`src/rtl/exe_pkg.sv`:
```
// Shared encodings for the EXE-stage multiply/divide controller.
// The md_op values match the decoder's field. Op 7 is treated as NONE.
package exe_pkg;
   localparam int WORD = 32;

   localparam logic [2:0] MD_NONE  = 3'd0;
   localparam logic [2:0] MD_MULT  = 3'd1;
   localparam logic [2:0] MD_MULTU = 3'd2;
   localparam logic [2:0] MD_DIV   = 3'd3;
   localparam logic [2:0] MD_DIVU  = 3'd4;
   localparam logic [2:0] MD_MTHI  = 3'd5;
   localparam logic [2:0] MD_MTLO  = 3'd6;

   localparam logic [1:0] ST_IDLE = 2'd0;
   localparam logic [1:0] ST_MULT = 2'd1;
   localparam logic [1:0] ST_DIV  = 2'd2;
   localparam logic [1:0] ST_DONE = 2'd3;

   function automatic logic [WORD-1:0] cond_neg(input logic neg, input logic [WORD-1:0] v);
      return neg ? -v : v;
   endfunction
endpackage

```
`src/rtl/exe_md_ctrl_if.sv`:
```
// ID->EXE register outputs and EXE->MEM handshake for the mul/div controller.
// The master side is the pipeline fabric. The slave side is exe_md_ctrl.
interface exe_md_ctrl_if;
   import exe_pkg::*;

   logic [2:0]      exe_md_op;
   logic [WORD-1:0] exe_src_a;
   logic [WORD-1:0] exe_src_b;
   logic            MEM_allow_in;
   logic            EXE_over;
   logic            EXE_allow_in;
   logic [WORD-1:0] hi_out;
   logic [WORD-1:0] lo_out;
   logic            md_busy;

   modport master (
      output exe_md_op, exe_src_a, exe_src_b, MEM_allow_in,
      input  EXE_over, EXE_allow_in, hi_out, lo_out, md_busy
   );
   modport slave (
      input  exe_md_op, exe_src_a, exe_src_b, MEM_allow_in,
      output EXE_over, EXE_allow_in, hi_out, lo_out, md_busy
   );
endinterface

```
`src/rtl/div_iter.sv`:
```
// Unsigned radix-2 restoring divider. It retires one quotient bit per enabled step.
// Dividing by zero naturally gives an all-ones quotient and remainder = dividend.
module div_iter #(
   parameter int W = 32
) (
   input  logic         clk,
   input  logic         reset,
   input  logic         start,
   input  logic         step,
   input  logic [W-1:0] dividend,
   input  logic [W-1:0] divisor,
   output logic [W-1:0] quotient,
   output logic [W-1:0] remainder
);
   logic [W-1:0] rem_q, quo_q, dsr_q;
   logic [W:0]   shifted, trial;

   // Bit W of trial is set exactly when the shifted remainder is below the divisor.
   always_comb begin
      shifted = {rem_q, quo_q[W-1]};
      trial   = shifted - {1'b0, dsr_q};
   end

   always_ff @(posedge clk) begin
      if (reset) begin
         rem_q <= '0;
         quo_q <= '0;
         dsr_q <= '0;
      end else if (start) begin
         rem_q <= '0;
         quo_q <= dividend;
         dsr_q <= divisor;
      end else if (step) begin
         rem_q <= trial[W] ? shifted[W-1:0] : trial[W-1:0];
         quo_q <= {quo_q[W-2:0], ~trial[W]};
      end
   end

   assign quotient  = quo_q;
   assign remainder = rem_q;
endmodule

```
`src/rtl/exe_md_ctrl.sv`:
```
// EXE-stage multiply/divide sequencer with EXE_over/EXE_allow_in handshake.
// It owns the architectural HI/LO, which update only on a clean handoff to MEM.
module exe_md_ctrl
   import exe_pkg::*;
#(
   parameter int DIV_STEPS = 32,
   parameter int MUL_LAT   = 1
) (
   input  logic         clk,
   input  logic         reset,
   input  logic         cancel,
   exe_md_ctrl_if.slave md
);
   localparam int CW = $clog2(DIV_STEPS + 1);

   logic [1:0]        state;
   logic [CW-1:0]     cnt;
   logic [WORD-1:0]   a_mag_q, b_mag_q, hi_res, lo_res, hi_q, lo_q;
   logic              neg_q, neg_r, is_div_q;

   logic              op_mul, op_div, op_start, op_signed, sa, sb;
   logic              exe_over, handoff;
   logic [WORD-1:0]   a_mag, b_mag, div_q, div_r, done_hi, done_lo;
   logic [2*WORD-1:0] prod, prod_fix;

   always_comb begin
      op_mul    = (md.exe_md_op == MD_MULT) || (md.exe_md_op == MD_MULTU);
      op_div    = (md.exe_md_op == MD_DIV)  || (md.exe_md_op == MD_DIVU);
      op_start  = op_mul || op_div;
      op_signed = (md.exe_md_op == MD_MULT) || (md.exe_md_op == MD_DIV);
      sa        = op_signed && md.exe_src_a[WORD-1];
      sb        = op_signed && md.exe_src_b[WORD-1];
      a_mag     = cond_neg(sa, md.exe_src_a);
      b_mag     = cond_neg(sb, md.exe_src_b);
      exe_over  = ((state == ST_IDLE) && !op_start) || (state == ST_DONE);
      handoff   = exe_over && md.MEM_allow_in;
   end

   // The operands are held stable for the whole MULT phase. The multiplier therefore
   // has MUL_LAT cycles to settle before the product is registered.
   always_comb begin
      prod     = 64'(a_mag_q) * 64'(b_mag_q);
      prod_fix = neg_q ? -prod : prod;
      done_hi  = is_div_q ? cond_neg(neg_r, div_r) : hi_res;
      done_lo  = is_div_q ? cond_neg(neg_q, div_q) : lo_res;
   end

   div_iter #(.W(WORD)) u_div (
      .clk       (clk),
      .reset     (reset),
      .start     ((state == ST_IDLE) && op_div && !cancel),
      .step      ((state == ST_DIV) && !cancel),
      .dividend  (a_mag),
      .divisor   (b_mag),
      .quotient  (div_q),
      .remainder (div_r)
   );

   always_ff @(posedge clk) begin
      if (reset) begin
         state    <= ST_IDLE;
         cnt      <= '0;
         a_mag_q  <= '0;
         b_mag_q  <= '0;
         neg_q    <= 1'b0;
         neg_r    <= 1'b0;
         is_div_q <= 1'b0;
         hi_res   <= '0;
         lo_res   <= '0;
         hi_q     <= '0;
         lo_q     <= '0;
      end else if (cancel) begin
         state <= ST_IDLE;
         cnt   <= '0;
      end else begin
         case (state)
            ST_IDLE: begin
               if (op_start) begin
                  state    <= op_mul ? ST_MULT : ST_DIV;
                  cnt      <= op_mul ? CW'(MUL_LAT) : CW'(DIV_STEPS);
                  a_mag_q  <= a_mag;
                  b_mag_q  <= b_mag;
                  neg_q    <= sa ^ sb;
                  neg_r    <= sa;
                  is_div_q <= op_div;
               end else if (handoff) begin
                  if (md.exe_md_op == MD_MTHI) hi_q <= md.exe_src_a;
                  if (md.exe_md_op == MD_MTLO) lo_q <= md.exe_src_a;
               end
            end
            ST_MULT: begin
               cnt <= cnt - 1'b1;
               if (cnt == CW'(1)) begin
                  state  <= ST_DONE;
                  hi_res <= prod_fix[2*WORD-1:WORD];
                  lo_res <= prod_fix[WORD-1:0];
               end
            end
            ST_DIV: begin
               cnt <= cnt - 1'b1;
               if (cnt == CW'(1)) state <= ST_DONE;
            end
            default: begin
               // The upstream register reloads on this same edge, so IDLE never sees the stale op.
               if (handoff) begin
                  state <= ST_IDLE;
                  hi_q  <= done_hi;
                  lo_q  <= done_lo;
               end
            end
         endcase
      end
   end

   assign md.EXE_over     = exe_over;
   assign md.EXE_allow_in = handoff;
   assign md.hi_out       = hi_q;
   assign md.lo_out       = lo_q;
   assign md.md_busy      = (state == ST_MULT) || (state == ST_DIV);
endmodule
```
`src/flat_wrapper.sv`:
```
// flat-port wrapper written by rule: the top's interface ports become plain ports
module exe_md_ctrl_flat import exe_pkg::*;
#(
   parameter int DIV_STEPS = 32,
   parameter int MUL_LAT   = 1
)
  (clk, reset, cancel, md_exe_md_op, md_exe_src_a, md_exe_src_b, md_MEM_allow_in, md_EXE_over, md_EXE_allow_in, md_hi_out, md_lo_out, md_md_busy);
  exe_md_ctrl_if md_i ();
  input  logic clk;
  input  logic reset;
  input  logic cancel;
  input wire logic [$bits(md_i.exe_md_op)-1:0] md_exe_md_op;
  input wire logic [$bits(md_i.exe_src_a)-1:0] md_exe_src_a;
  input wire logic [$bits(md_i.exe_src_b)-1:0] md_exe_src_b;
  input wire logic [$bits(md_i.MEM_allow_in)-1:0] md_MEM_allow_in;
  output wire logic [$bits(md_i.EXE_over)-1:0] md_EXE_over;
  output wire logic [$bits(md_i.EXE_allow_in)-1:0] md_EXE_allow_in;
  output wire logic [$bits(md_i.hi_out)-1:0] md_hi_out;
  output wire logic [$bits(md_i.lo_out)-1:0] md_lo_out;
  output wire logic [$bits(md_i.md_busy)-1:0] md_md_busy;
  assign md_i.exe_md_op = md_exe_md_op;
  assign md_i.exe_src_a = md_exe_src_a;
  assign md_i.exe_src_b = md_exe_src_b;
  assign md_i.MEM_allow_in = md_MEM_allow_in;
  assign md_EXE_over = md_i.EXE_over;
  assign md_EXE_allow_in = md_i.EXE_allow_in;
  assign md_hi_out = md_i.hi_out;
  assign md_lo_out = md_i.lo_out;
  assign md_md_busy = md_i.md_busy;
  exe_md_ctrl #(.DIV_STEPS(DIV_STEPS), .MUL_LAT(MUL_LAT)) u_core (.clk(clk), .reset(reset), .cancel(cancel), .md(md_i));
endmodule
```
`config.mk`:
```
export PLATFORM = asap7
export DESIGN_NAME = exe_md_ctrl_flat
export DESIGN_NICKNAME = d
export VERILOG_FILES = /design/src/rtl/exe_pkg.sv /design/src/rtl/exe_md_ctrl_if.sv /design/src/rtl/div_iter.sv /design/src/rtl/exe_md_ctrl.sv /design/src/flat_wrapper.sv
export SDC_FILE = /design/constraint.sdc
export NUM_CORES = 2
export LEC_CHECK = 0
export ABC_AREA = 1
export BUFFER_PORTS_ARGS = -buffer_cell BUFx2_ASAP7_75t_R
export CORE_ASPECT_RATIO = 0.8
export CORE_MARGIN = 2.5
export CORE_UTILIZATION = 30
export CORNER = TC
export CTS_BUF_LIST = BUFx4_ASAP7_75t_R BUFx8_ASAP7_75t_R
export DETAILED_ROUTE_END_ITERATION = 8
export GPL_ROUTABILITY_DRIVEN = 0
export GPL_TIMING_DRIVEN = 0
export PLACE_DENSITY = 0.55
export SLEW_MARGIN = 10
export SYNTH_ARGS = -nofsm -noshare
export SYNTH_HDL_FRONTEND = slang
export SYNTH_SLANG_ARGS = --single-unit
```
`constraint.sdc`:
```
# times in ps, capacitances in fF
create_clock -name clk -period 2210 [get_ports clk]
set_input_delay 221 -clock clk [delete_from_list [all_inputs] [get_ports clk]]
set_output_delay 221 -clock clk [all_outputs]
set_load 5 [all_outputs]
```
Word-level counts from Yosys, hierarchy flattened
Cells that the tools add are included.

word-level totals
  flip-flop bits (word level) = 299
  logic and storage cells = 97

operators by class
  $add $sub $neg = 7
  multipliers = 1
  equal/unequal tests = 15
  muxes and demuxes = 28
  bitwise logic cells = 4
  reduce and logical (&&, ||, !) cells = 28

operator list
  operator             number
  $mux 32              17
  $neg 32->32          4
  $pmux 32 s2          2
  $mul 32x32->64       1
  $mux 64              1
  $neg 64->64          1
  $sub 33x32->33       1
  $mux 6               2
  $pmux 6 s2           1
  $reduce_and 5->1     2
  $eq 3x3->1 const B   3
  $reduce_and 3->1     3
  $mux 2               4
  $logic_and 1x1->1    7
  $eq 3x2->1 const B   2
  $eq 6x1->1 const B   1
  $logic_or 1x1->1     6
  $ne 2x2->1 const B   3
  $reduce_or 2->1      3
  $sub 6x1->6 const B  1
  $eq 2x2->1 const B   2
  $ne 2x1->1 const B   2
  $pmux 2 s2           1
  $reduce_bool 2->1    2
  8 further kinds      11

Depth between registers and ports, before layout
  depth after elaboration = 10
  depth in mapped cells = 39
  gate-level depth less buffers = 35

Modules after synthesis
Synthesis repeated with hierarchy kept, for this count alone.

unflattened totals
  cell total of the unflattened synthesis = 7539
  area total of the unflattened synthesis = 796.870 um^2

by module, submodules not included
  module       instances  cells each  area an instance (um^2)
  exe_md_ctrl  1          6535        681.309
  div_iter     1          1004        115.561

Least setup slack after synthesis
Ideal clock, no wire load.

  path type = register -> register
  from = register u_core.a_mag_q[0]
  to = register u_core.hi_res[23]
  data arrival time = 1086.7 ps
  required time = 2188.9 ps
  path slack = 1102.2 ps
  cell stages (with the launch flop) = 34
  path buffers = 4
  clock period less this slack = 1107.8 ps
  cell sequence = DFFHQNx1 > BUFx6f > BUFx2 > BUFx2 > BUFx2 > NOR2x1 > FAx1 > INVx1 > NAND3x1 > INVx1 > AND2x2 > FAx1 > XNOR2x2 > XOR2x2 > FAx1 > INVx1 > FAx1 > XOR2x2 > NAND3x1 > OAI21x1 > AOI21x1 > OAI21x1 > AOI21x1 > XOR2x2 > AOI21x1 > INVx1 > NOR3x1 > NAND3x1 > NOR3x1 > NAND3x1 > AOI21x1 > NAND3x1 > XNOR2x2 > AOI21x1

between the ends
  longest elaborated chain between the ends = 3

ends and longest elaborated chain
  item                    RTL line           source
  from (decl)             exe_md_ctrl.sv:18  logic [WORD-1:0] a_mag_q, b_mag_q, hi_res, lo_res, hi_q, lo_q;
  from (signal assigned)  exe_md_ctrl.sv:81  a_mag_q <= a_mag;
  $mul 32x32->64 *        exe_md_ctrl.sv:42  prod = 64'(a_mag_q) * 64'(b_mag_q);
  $neg 64->64             exe_md_ctrl.sv:43  prod_fix = neg_q ? -prod : prod;
  $mux 64 *               exe_md_ctrl.sv:43
  to (signal assigned)    exe_md_ctrl.sv:95  hi_res <= prod_fix[2*WORD-1:WORD];
  to (decl)               exe_md_ctrl.sv:18

Every way passes the cells marked *; elsewhere a longest branch is shown, timed or not.
A chain may end at the register's enable or synchronous reset.

Worst setup path after layout
  from = register u_core.a_mag_q[30]
  to = register u_core.hi_res[20]

Same word-level chain as after synthesis.

==> flow_metrics.env <==
export IMPL_drt_initial_drc_count=1284
export IMPL_stdcell_area_um2=806
export IMPL_finClkSkew_ps=7.70
export IMPL_yosysUniqueCellTypes=40
export IMPL_drc=0
export IMPL_final_common_cell="INVx1"
export IMPL_slew_headroom_pct=38.2
export IMPL_grt_pass1_wl_mm=35.8
export IMPL_synthArstFlopShare_pct=0
export IMPL_io_buffers=136
export IMPL_wl_m3_mm=11.4
export IMPL_post_cts_resize_count=0
export IMPL_avgSynthCellArea_um2=0.107
export IMPL_worst_slew_pin_slew_ps=198
export IMPL_ant_nets=0
export IMPL_crit_type="reg -> reg"
export IMPL_place_area_um2=797
export IMPL_m2_length_mm=9.09
export IMPL_floorplan_initialDensity_pct=30.2
export IMPL_grt_max_degree=13
export IMPL_ys_ff_latch=299
export IMPL_drive_above_1_share_pct=22.4
export IMPL_syn_cell_area_um2=773
export IMPL_hold_viol=0
export IMPL_die_h_um=50.4
export IMPL_finalCritPeriodShare_pct=62.0
export IMPL_hold_buffers=0
export IMPL_cts_setup_buffers=0
export IMPL_worstPathRequired_ps=2282
export IMPL_p_leak_nw=722
export IMPL_power_density_nw_per_um2=1820
export IMPL_timing_final_ws_setup_ps=840
export IMPL_htree_levels=2
export IMPL_io_pins=138
export IMPL_status="finished clean"
export IMPL_max_cap_viol_count=0
export IMPL_grt_pass1_vias=53700
export IMPL_vdd_drop_max_mv=1.21
export IMPL_syn_nets=8196
export IMPL_rows=167
export IMPL_core_area_um2=2560
export IMPL_dr_pass1_iters=4
export IMPL_ys_seq_area_share_pct=11.3
export IMPL_hpwl_mm=22.0
export IMPL_hold_depth=1
export IMPL_tritoncts="built"
export IMPL_root_buffer="BUFx8"
export IMPL_hp_class="reg -> reg"
export IMPL_finalSetupTns_ps=0
export IMPL_insertion_delay_ps=87
export IMPL_slew_violations=0
export IMPL_clkTransAtPathRegs_ps=17
export IMPL_cts_sinks=299
export IMPL_drt_wirelength_per_cell_um=3.21
export IMPL_synthToLayoutAreaGrowth_pct=4.30
export IMPL_setup_viol=0
export IMPL_slowest_delay_ps=128
export IMPL_die_w_um=61.7
export IMPL_fmax_mhz=730
export IMPL_cts_made_buffers=35
export IMPL_fin_crit_ps=1370
export IMPL_cts_buffer_depth=3
export IMPL_cp_common_cell="FAx1"
export IMPL_cp_end_kind="register"
export IMPL_crit_arrival_ps=1442
export IMPL_yosys_most_used_dff="DFFHQNx1"
export IMPL_power_mw=1.47
export IMPL_avgViaCountPerCell=7.47
export IMPL_diodes=0
export IMPL_pre_cts_slack_ps=868
export IMPL_layout_common_cells="1971 x INVx1, 1209 x NOR2x1, 882 x FAx1"
export IMPL_final_util_pct=31.5
export IMPL_yosys_warnings=1
export IMPL_wirelength_mm=25.5
export IMPL_die_area_um2=3110
export IMPL_fillers=12500
export IMPL_worstPathMaxFanout=10
export IMPL_layout_nets=8369
export IMPL_slowest_stage="FAx1"
export IMPL_vias=59300
export IMPL_dr_wl_m4_mm=4.42
export IMPL_grt_ovfl_total=0
export IMPL_track_usage_pct=9.64
export IMPL_syn_instance_count=7243
export IMPL_rsz0062_at_grt="no"
export IMPL_startpoint_type="register"
export IMPL_reg2reg_depth=35
[metrics by stage]
step / hold WS, ps / std cells
2_1_floorplan: 51.6 / 7243
3_3_place_gp: 53.6 / 7882
3_5_place_dp: 53.6 / 7882
4_1_cts: 54.1 / 7939
5_1_grt: 56.2 / 7939
6_report: 54.5 / 7939
[critical path, delay by kind of cell (launching register included)]
| family | cells | cell delay, ps |
|---|---|---|
| simple gates | 7 | 166 |
| fa+ha+maj | 8 | 477 |
| xor+xnor | 3 | 140 |
| compound gates | 6 | 146 |
| flops | 1 | 50 |
| buf+inv | 11 | 358 |
[worst paths after layout]
check                           slack (ps)                             endpoint                                start
worst max-delay path                   840       u_core.hi_res[20]$_SDFFE_PP0P_      u_core.a_mag_q[30]$_SDFFE_PP0P_
worst min-delay path                    55  u_core.u_div.dsr_q[28]$_SDFFE_PP0P_  u_core.u_div.dsr_q[28]$_SDFFE_PP0P_
worst max register to register         840       u_core.hi_res[20]$_SDFFE_PP0P_      u_core.a_mag_q[30]$_SDFFE_PP0P_
worst min register to register          55  u_core.u_div.dsr_q[28]$_SDFFE_PP0P_  u_core.u_div.dsr_q[28]$_SDFFE_PP0P_
[cells in the mapped netlist (2+ instances only)]
cell type / instances / area share, %
BUFx2: 350 / 3.3
INVx2: 3 / 0.023
AO221x1: 9 / 0.17
NOR3x1: 9 / 0.19
OR2x2: 15 / 0.17
OAI22x1: 8 / 0.15
OR4x1: 6 / 0.079
AOI21x1: 217 / 3.3
XOR2x2: 420 / 8.7
AO32x1: 21 / 0.32
INVx1: 1971 / 11
NAND2x2: 8 / 0.15
AND2x4: 2 / 0.038
MAJx2: 5 / 0.085
AND3x1: 87 / 0.99
AOI221x1: 50 / 1.3
OAI21x1: 79 / 1.2
NAND2x1: 269 / 3.0
AOI22x1: 4 / 0.075
FAx1: 882 / 23
AO22x1: 64 / 1.1
NAND3x2: 3 / 0.11
NOR2x2: 10 / 0.19
BUFx3: 2 / 0.023
AND5x1: 2 / 0.030
AND4x1: 8 / 0.11
BUFx6f: 3 / 0.057
OA21x2: 235 / 3.1
NOR2x1: 1209 / 14
AND2x2: 297 / 3.4
AOI211x1: 2 / 0.045
NAND3x1: 26 / 0.54
XNOR2x2: 100 / 2.1
OR3x1: 22 / 0.25
DFFHQNx1: 299 / 11
AO21x1: 526 / 6.0
OA211x2: 17 / 0.26
[per-layer routing]
metal	share of wire [%]	track usage, %
M5	2.2	1.21
M4	17	5.23
M2	36	22.6
M6	0.083	0
M7	0	0
M3	45	18.1
[flip-flops by register name, summed over array words and instances, names as in the netlist]
name                    count
u_core.a_mag_q             32
u_core.b_mag_q             32
u_core.hi_res              32
u_core.lo_res              32
u_core.md.hi_out           32
u_core.md.lo_out           32
u_core.u_div.dsr_q         32
u_core.u_div.quotient      32
u_core.u_div.remainder     32
u_core.cnt                  6
u_core.state                2
u_core.is_div_q             1
u_core.neg_q                1
u_core.neg_r                1
[power by group]
group          internal, mW  total (mW)  switching [mW]
Clock                0.0721       0.133          0.0610
Combinational         0.449        1.15           0.701
Sequential            0.175       0.185         0.00942
[area by class of cell]
| class | count | area (µm²) | area share (%) |
|---|---|---|---|
| Tap cell | 503 | 14.7 | 1.82 |
| Clock inverter | 5 | 0.335 | 0.0416 |
| Timing Repair Buffer | 136 | 9.91 | 1.23 |
| Buffer | 355 | 26.1 | 3.24 |
| Inverter | 1974 | 86.4 | 10.7 |
| Clock buffer | 52 | 8.30 | 1.03 |
| Sequential cell | 299 | 87.2 | 10.8 |
| Multi-Input combinational cell | 4615 | 573 | 71.1 |
[cells by family (layout without fill, tap and decap cells)]
group / count (synthesis) / after routing / share of synthesized area (%)
buffers and inverters: 2329 / 2522 / 14.6
AND/OR/NAND/NOR: 1974 / 1974 / 23.0
adder cells (fa/ha/maj): 887 / 887 / 23.4
AO/OA/AOI/OAI: 1234 / 1234 / 17.0
XOR/XNOR: 520 / 520 / 10.8
flip-flops: 299 / 299 / 11.3
(Power assumes the default switching activity.)
